**config.mk**
```make
export PLATFORM = ihp-sg13g2
export DESIGN_NAME = ifu_pc_stage
export DESIGN_NICKNAME = d
export VERILOG_FILES = /design/src/rtl/ifu_pc_stage.sv
export SDC_FILE = /design/constraint.sdc
export NUM_CORES = 1
export LEC_CHECK = 0
export BUFFER_PORTS_ARGS = -buffer_cell sg13g2_buf_4
export CORE_MARGIN = 35
export CORE_UTILIZATION = 28
export CTS_CLUSTER_DIAMETER = 200
export DETAILED_ROUTE_END_ITERATION = 6
export GPL_ROUTABILITY_DRIVEN = 1
export SLEW_MARGIN = 15
export SYNTH_ARGS = -nofsm -noshare
export SYNTH_HDL_FRONTEND = slang
export SYNTH_SLANG_ARGS = --single-unit
```
**constraint.sdc**
```tcl
create_clock -name clk -period 2.8 [get_ports clk]
set_clock_uncertainty 0.15 [all_clocks]
set_input_delay 0.14 -clock clk [delete_from_list [all_inputs] [get_ports clk]]
set_output_delay 0.14 -clock clk [all_outputs]
set_load 0.005 [all_outputs]
```
**src/rtl/ifu_pc_stage.sv**
```systemverilog
// Fetch-stage PC register and IF/ID pipeline register for the 5-stage MIPS core.
// Forms the next PC from pc_op and the D-stage operands, and flags fetch address errors.
module ifu_pc_stage #(
    parameter logic [31:0] PC_RESET = 32'h0000_3000,
    parameter logic [31:0] PC_LOW   = 32'h0000_3000,
    parameter logic [31:0] PC_HIGH  = 32'h0000_6FFC
) (
    input  logic        clk,
    input  logic        reset,
    input  logic        stall,
    input  logic [1:0]  pc_op,
    input  logic [15:0] imm16_d,
    input  logic [25:0] instr_index_d,
    input  logic [31:0] jr_target,
    input  logic [31:0] instr_f,
    output logic [31:0] pc_f,
    output logic [31:0] instr_d,
    output logic [31:0] pc_d,
    output logic [31:0] pc8_d,
    output logic        adel_d
);

    typedef enum logic [1:0] {
        PC_SEQ    = 2'b00,
        PC_BRANCH = 2'b01,
        PC_JUMP   = 2'b10,
        PC_JREG   = 2'b11
    } pc_op_e;

    pc_op_e      op;
    logic [31:0] npc;
    logic [31:0] seq_pc;
    logic [31:0] branch_off;
    logic [31:0] branch_pc;
    logic [31:0] jump_pc;
    logic        adel_f;

    assign op = pc_op_e'(pc_op);

    // Branch and jump bases are the branch's own PC (pc_d); F currently holds the delay slot.
    always_comb begin
        seq_pc     = pc_f + 32'd4;
        branch_off = {{14{imm16_d[15]}}, imm16_d, 2'b00};
        branch_pc  = pc_d + 32'd4 + branch_off;
        jump_pc    = {pc_d[31:28], instr_index_d, 2'b00};
        npc        = seq_pc;
        unique case (op)
            PC_SEQ:    npc = seq_pc;
            PC_BRANCH: npc = branch_pc;
            PC_JUMP:   npc = jump_pc;
            PC_JREG:   npc = jr_target;
            default:   npc = seq_pc;
        endcase
    end

    always_comb begin
        adel_f = (pc_f[1:0] != 2'b00) | (pc_f < PC_LOW) | (pc_f > PC_HIGH);
    end

    always_ff @(posedge clk) begin
        if (!reset) begin
            pc_f <= PC_RESET;
        end else if (!stall) begin
            pc_f <= npc;
        end
    end

    // A faulting fetch still advances into D, but as a nop with the fault flag attached.
    always_ff @(posedge clk) begin
        if (!reset) begin
            instr_d <= '0;
            pc_d    <= '0;
            pc8_d   <= '0;
            adel_d  <= 1'b0;
        end else if (!stall) begin
            instr_d <= adel_f ? 32'h0000_0000 : instr_f;
            pc_d    <= pc_f;
            pc8_d   <= pc_f + 32'd8;
            adel_d  <= adel_f;
        end
    end

endmodule
```
==> metrics.yaml, run 1 <==
synth:
  synth_area_um2: 15910
  yosysUniqueCellTypes: 35
  synth_area_leaders: "dfrbpq_1, nand2_1, a21oi_1"
  yosysWarningCount: 1
  avgSynthCellArea_um2: 14.30
  syn_inst: 1113
  synth-seq-cells: 126
  synthFlopType: "dfrbpq_1"
  ys_seq_area_share_pct: 38.79
  synth_top_area_share_pct: 38.79
  yosys.area.top_type: "dfrbpq_1"
cells_and_area:
  final_cell_mix: "buf_4, nand2_1, nor2_1"
  n_antenna_cell: 0
  drive_gt1_share_pct: 18.52
  syn_to_final_growth_pct: 43.81
  final_common_cell: "buf_4"
  layout.nets: 1704
  nFillCells: 3518
  layout.cells.non_filler: 1593
clock_tree:
  clk_pin_slew_ns: 0.02
  cts.sinks: 126
  clock_latency_ns: 0.38
  htree_num_levels: 5
  cts_buffers: 49
  cts_root_buf: "buf_8"
  cts_tree: "built"
  post_cts_resized: 0
  ctsLongestPathBuffers: 3
sta:
  setup_ws_ns: 0.1824
  rsz0062_at_grt: "no"
  fin_setup_tns_ns: 0
  hold_slack_ns: 0.01855
  setup_viol: 0
  period_share_pct: 93.49
  hold_viol_final: 0
  drv_slew: 0
  drv_fanout: 1
  tightest_slew_ns: 0.3784
  slew_headroom_pct: 84.91
  min_period_ns: 2.618
  fmax_ghz: 0.3820
routing:
  dr.first_iter.drc_count: 664
  routed_wl_um: 53050
  ant_nets: 0
  vias: 9265
  firstDrtPassIters: 5
  drc: 0
  vias_per_cell: 5.816
  wl_per_cell_um: 33.30
critical_path:
  r2r-start: "pc_d[13]$_SDFFE_PN0N_"
  worstSetupPathType: "register to register"
  worstRegToRegCells: 13
  worstPathArrival_ns: 2.72
  cp-start-kind: "register"
  cp-end-kind: "register"
  cp.required_ns: 2.90
  cp_max_fo: 8
  rrSetupSlack_ns: 0.18
  reg2reg_to: "pc_f[21]$_SDFFE_PN0N_"
power:
  cellInternalPower_mw: 4.629
  p_leak_nw: 2211
  combPwrFrac_pct: 13.5
  power_density_nw_per_um2: 252.9
  ir_drop_mv: 7.556
  p_total_mw: 5.786
  p_clk_share_pct: 41.7
  power_frac_seq_pct: 44.8
  switchingPower_mw: 1.155
  sw_frac_of_total_pct: 19.96
min_path:
  whs_path_depth: 5
  hold_end: "pc_f[25]$_SDFFE_PN0N_"
  min_path_type: "input port to register"
  min_from: "instr_index_d[23]"
place:
  portBuffers: 239
  place_congestion: 0.5545
  hpwl_um: 43560
  pre_cts_slack_ns: 0.4276
  dp.cells: 1458
run:
  drv_cap: 0
floorplanning:
  io_pins: 240
  initial_core_util_pct: 28.52
  taps: 0
  rows: 62
  die_w_um: 308.4
  fp.dieH_um: 308.4
  die_area_um2: 95100
  core-area_um2: 55800
global_routing:
  overflow: 0
  grt_pass1_vias: 9383
  grt_start_max_net_pins: 17
  antenna_found_initial: 0
  grt_pass1_wl_um: 75910
  grtUsageTotal_pct: 7.181
status:
  violations: "max-fanout violations"
  outcome: "finished with violations"
[metal layers]
| metal | track usage [%] | vias up | wire length (um) |
|---|---|---|---|
| Metal1 | - | 4702 | - |
| Metal2 | 18.58 | 4322 | 29380 |
| Metal3 | 10.80 | 239 | 22140 |
| Metal4 | 0.1383 | 2 | 1517 |
| Metal5 | 0 | - | 13 |
[cells by family (layout without fill, tap and decap cells)]
| logic type | after synthesis | after routing | synth area share, % |
|---|---|---|---|
| AOI/OAI and AO/OA | 234 | 234 | 14.61 |
| xor gates and xnor gates | 101 | 101 | 9.214 |
| buffers and inverters | 153 | 508 | 7.504 |
| DFF | 126 | 126 | 38.79 |
| muxes | 29 | 29 | 5.314 |
| other | 1 | 126 | 0.04561 |
| and+or+nand+nor | 469 | 469 | 24.52 |
[flip-flops by register name, indices dropped and copies added, names as in the netlist]
| signal | cells |
|---|---|
| pc_d | 32 |
| pc8_d | 29 |
| pc_f | 32 |
| instr_d | 32 |
| adel_d | 1 |
[critical path: stages, from the launching register on]
cell and delay [ns]:
dfrbpq_1 0.29, xor2_1 0.23, mux2_1 0.20, o21ai_1 0.11
nand3b_1 0.14, a221oi_1 0.12, buf_1 0.19, or3_1 0.13
a21oi_1 0.10, mux2_1 0.15, xor2_1 0.10, a221oi_1 0.14
dlygate4sd3_1 0.40, a21oi_1 0.06
[stage by stage]
stage | instance area, um^2 | util (%)
final | 22880 | 41.01
after global routing | 22880 | 41.01
after CTS | 22850 | 40.96
after detailed placement | 20020 | 35.87
after global placement | 20020 | 35.87
after floorplan | 16820 | -
[area by class of cell]
cell class              count  area (um^2)  share of cell area (%)
clock buffers              49         1504                   6.573
clock inverters             2        10.89                 0.04757
inverters                  28        152.4                  0.6660
multi-input cells         833         8539                   37.31
flip-flops and latches    126         6173                   26.97
tie cells                 126        914.5                   3.996
repair buffers            429         5590                   24.43
[power by group through the flow]
stage / Sequential, mW / Combinational (mW) / Clock (mW)
after floorplan: 2.57 / 0.404 / 0
after global placement: 2.61 / 0.681 / 0
after detailed placement: 2.61 / 0.686 / 0
after CTS: 2.59 / 0.781 / 2.44
after global routing: 2.60 / 0.854 / 2.53
final: 2.59 / 0.781 / 2.41
[repair_timing]
action / 4_1_cts / 5_1_grt
setup buffers: 0 / 3
endpoints found under the setup margin: 0 / 3
hold buffers: 81 / 0
hold endpoints to repair: 67 / 0
[Yosys cell counts (17+ instances only)]
| cell type | count |
|---|---|
| a21oi_1 | 111 |
| a221oi_1 | 18 |
| a22oi_1 | 39 |
| and2_1 | 19 |
| buf_1 | 98 |
| buf_2 | 17 |
| dfrbpq_1 | 126 |
| inv_1 | 28 |
| nand2_1 | 156 |
| nand3_1 | 33 |
| nor2_1 | 137 |
| o21ai_1 | 57 |
| or2_1 | 24 |
| xnor2_1 | 62 |
| xor2_1 | 39 |
[worst max-delay path by stage]
stage	from	to	slack [ns]	depth (start not counted)
after floorplan	pc_d[17]$_SDFFE_PN0N_	pc_f[30]$_SDFFE_PN0N_	0.74	13
after global placement	pc_d[13]$_SDFFE_PN0N_	pc_f[29]$_SDFFE_PN0N_	0.47	13
after detailed placement	pc_d[2]$_SDFFE_PN0N_	pc_f[29]$_SDFFE_PN0N_	0.43	13
after CTS	pc_d[2]$_SDFFE_PN0N_	pc_f[20]$_SDFFE_PN0N_	0.14	13
after global routing	pc_d[13]$_SDFFE_PN0N_	pc_f[21]$_SDFFE_PN0N_	0.02	13
final	pc_d[13]$_SDFFE_PN0N_	pc_f[21]$_SDFFE_PN0N_	0.18	13
Power figures use the tool's default switching activity.
==> inputs of run 2 (changes only) <==
--- a/config.mk
+++ b/config.mk
@@ -6,6 +6,7 @@
 export NUM_CORES = 1
 export LEC_CHECK = 0
 export BUFFER_PORTS_ARGS = -buffer_cell sg13g2_buf_4
+export CORE_ASPECT_RATIO = 1.4
 export CORE_MARGIN = 35
 export CORE_UTILIZATION = 28
 export CTS_CLUSTER_DIAMETER = 200
==> constraint.sdc (replaced) <==
create_clock -name clk -period 3.05 [get_ports clk]
set_clock_uncertainty 0.15 [all_clocks]
set_input_delay 0.1525 -clock clk [delete_from_list [all_inputs] [get_ports clk]]
set_output_delay 0.1525 -clock clk [all_outputs]
set_load 0.005 [all_outputs]
==> metrics.yaml, run 2 (synthesis gave the netlist of run 1 again) <==
sta:
  period_share_pct: 89.20  # was 93.49%
  fmax_ghz: 0.3676  # was 0.3820 GHz
  tightest_slew_ns: 0.4362  # was 0.3784 ns
  slew_headroom_pct: 82.60  # was 84.91%
  hold_viol_final: 0  # unchanged
  min_period_ns: 2.721  # was 2.618 ns
  drv_fanout: 1  # unchanged
  fin_setup_tns_ns: 0  # unchanged
  setup_ws_ns: 0.3294  # was 0.1824 ns
  drv_slew: 0  # unchanged
  setup_viol: 0  # unchanged
  rsz0062_at_grt: "no"  # unchanged
power:
  ir_drop_mv: 17.37  # was 7.556 mV
  power_density_nw_per_um2: 232.7  # was 252.9 nW/um^2
  p_total_mw: 5.295  # was 5.786 mW
  p_leak_nw: 2217  # was 2211 nW
routing:
  drc: 0  # unchanged
  dr.first_iter.drc_count: 496  # was 664
  routed_wl_um: 51620  # was 53050 um
  firstDrtPassIters: 4  # was 5
  vias: 8992  # was 9265
  vias_per_cell: 5.691  # was 5.816
  ant_nets: 0  # unchanged
  wl_per_cell_um: 32.67  # was 33.30 um
global_routing:
  antenna_found_initial: 0  # unchanged
  overflow: 0  # unchanged
  grtUsageTotal_pct: 7.042  # was 7.181%
  grt_pass1_wl_um: 74530  # was 75910 um
  grt_start_max_net_pins: 17  # unchanged
  grt_pass1_vias: 9455  # was 9383
cells_and_area:
  final_common_cell: "buf_4"  # unchanged
  drive_gt1_share_pct: 18.67  # was 18.52%
  final_cell_mix: "buf_4, nand2_1, nor2_1"  # unchanged
  layout.nets: 1691  # was 1704
  n_antenna_cell: 0  # unchanged
  top_regs: "instr_d: 32 flops, pc_d: 32 flops, pc_f: 32 flops"  # unchanged
  syn_to_final_growth_pct: 43.01  # was 43.81%
  layout.cells.non_filler: 1580  # was 1593
min_path:
  whs_path_depth: 4  # was 5
  min_path_type: "input port to register"  # unchanged
  min_from: "instr_index_d[16]"  # was instr_index_d[23]
  hold_end: "pc_f[18]$_SDFFE_PN0N_"  # was pc_f[25]$_SDFFE_PN0N_
critical_path:
  worstSetupPathDepth: 14  # was 13
  worstSetupPathType: "register to register"  # unchanged
  critPathSlowestCell: "dlygate4sd3_1"  # unchanged
  path_common_cell: "o21ai_1"
  worstPathArrival_ns: 2.80  # was 2.72 ns
  cp.required_ns: 3.13  # was 2.90 ns
  worstRegToRegCells: 14  # was 13
  rrSetupSlack_ns: 0.33  # was 0.18 ns
  cp_cell_sequence: "xor2_1 -> mux2_1 -> o21ai_1 -> nand3b_1 -> a221oi_1 -> buf_2 -> buf_1 -> o21ai_1 -> nand3b_1 -> nand2_2 -> xnor2_1 -> mux4_1 -> dlygate4sd3_1 -> o21ai_1"  # was xor2_1 -> mux2_1 -> o21ai_1 -> nand3b_1 -> a221oi_1 -> buf_1 -> or3_1 -> a21oi_1 -> mux2_1 -> xor2_1 -> a221oi_1 -> dlygate4sd3_1 -> a21oi_1
  critPathTopFamily: "buffers and inverters"  # unchanged
  cp_max_fo: 7  # was 8
  cp-start-kind: "register"  # unchanged
  slowest_delay_ns: 0.39  # was 0.40 ns
  r2r-start: "pc_d[17]$_SDFFE_PN0N_"  # was pc_d[13]$_SDFFE_PN0N_
  reg2reg_to: "pc_f[22]$_SDFFE_PN0N_"  # was pc_f[21]$_SDFFE_PN0N_
  cp-end-kind: "register"  # unchanged
  critPathBufInv: 3  # was 2
status:
  outcome: "finished with violations"  # unchanged
  violations: "max-fanout violations"  # unchanged
place:
  pre_cts_slack_ns: 0.5741  # was 0.4276 ns
  place_congestion: 0.5870  # was 0.5545
  hpwl_um: 42350  # was 43560 um
  dp.cells: 1449  # was 1458
  portBuffers: 239  # unchanged
clock_tree:
  cts.sinks: 126  # unchanged
  ctsLongestPathBuffers: 3  # unchanged
  htree_num_levels: 5  # unchanged
  cts_tree: "built"  # unchanged
  cts_root_buf: "buf_8"  # unchanged
  cts_buffers: 49  # unchanged
  clock_latency_ns: 0.37  # was 0.38 ns
  clk_pin_slew_ns: 0.03  # was 0.02 ns
floorplanning:
  core-area_um2: 55500  # was 55800 um^2
  io_pins: 240  # unchanged
  die_w_um: 271.5  # was 308.4 um
  fp.dieH_um: 352.1  # was 308.4 um
  taps: 0  # unchanged
  rows: 73  # was 62
  initial_core_util_pct: 28.67  # was 28.52%
  die_area_um2: 95580  # was 95100 um^2
run:
  drv_cap: 0  # unchanged
==> run 2: layout make-up <==
type / count / area (um^2)
fill: 3413 / 32740
multi-input combinational: 833 / 8539
sequential: 126 / 6173
timing repair buffer: 416 / 5463
clock buffer: 49 / 1504
tie: 126 / 914.5
inverter: 28 / 152.4
clock inverter: 2 / 10.89
==> run 2: worst reg2reg max path, stage by stage (launching register included) <==
cell and delay (ns):
dfrbpq_1 0.24, xor2_1 0.31, mux2_1 0.23, o21ai_1 0.12, nand3b_1 0.14, a221oi_1 0.11, buf_2 0.14, buf_1 0.08
o21ai_1 0.06, nand3b_1 0.09, nand2_2 0.09, xnor2_1 0.15, mux4_1 0.21, dlygate4sd3_1 0.39, o21ai_1 0.09
==> run 2: worst max path at each step <==
stage / to / from / slack, ns
finish: pc_f[22]$_SDFFE_PN0N_ / pc_d[17]$_SDFFE_PN0N_ / 0.33
global route: pc_f[22]$_SDFFE_PN0N_ / pc_d[17]$_SDFFE_PN0N_ / 0.15
CTS: pc_f[20]$_SDFFE_PN0N_ / pc_d[2]$_SDFFE_PN0N_ / 0.20
detailed placement: pc_f[31]$_SDFFE_PN0N_ / pc_d[2]$_SDFFE_PN0N_ / 0.57
global placement: pc_f[30]$_SDFFE_PN0N_ / pc_d[2]$_SDFFE_PN0N_ / 0.62
floorplan: pc_f[30]$_SDFFE_PN0N_ / pc_d[17]$_SDFFE_PN0N_ / 0.99
==> run 2: stage by stage <==
| stage | hold WS (ns) | area, um^2 | util (%) |
|---|---|---|---|
| floorplan | 0.1268 | 16820 | - |
| global placement | 0.1493 | 19950 | 35.95 |
| detailed placement | 0.1572 | 19950 | 35.95 |
| CTS | 0.004775 | 22740 | 40.97 |
| global route | 0.005068 | 22760 | 41.00 |
| finish | 0.03452 | 22760 | 41.00 |
==> run 2: where the power goes <==
part / internal, mW / switching, mW
Combinational: 0.367 / 0.335
Clock: 1.55 / 0.650
Sequential: 2.32 / 0.0650
==> run 2: metal layers <==
metal | vias to the layer above | share of wire, % | global-route usage [%] | routed length [um]
Metal1 | 4679 | - | - | -
Metal2 | 4046 | 44 | 14.98 | 22480
Metal3 | 267 | 53 | 13.27 | 27570
Metal4 | 0 | 3.0 | 0.01786 | 1571
Metal5 | - | 0 | 0 | 0
==> run 2: what timing repair did <==
action,4_1_cts,5_1_grt
hold buffers,78,0
setup endpoints to repair,0,2
endpoints found under the hold margin,72,0
gates resized for setup,0,0
setup buffers,0,2
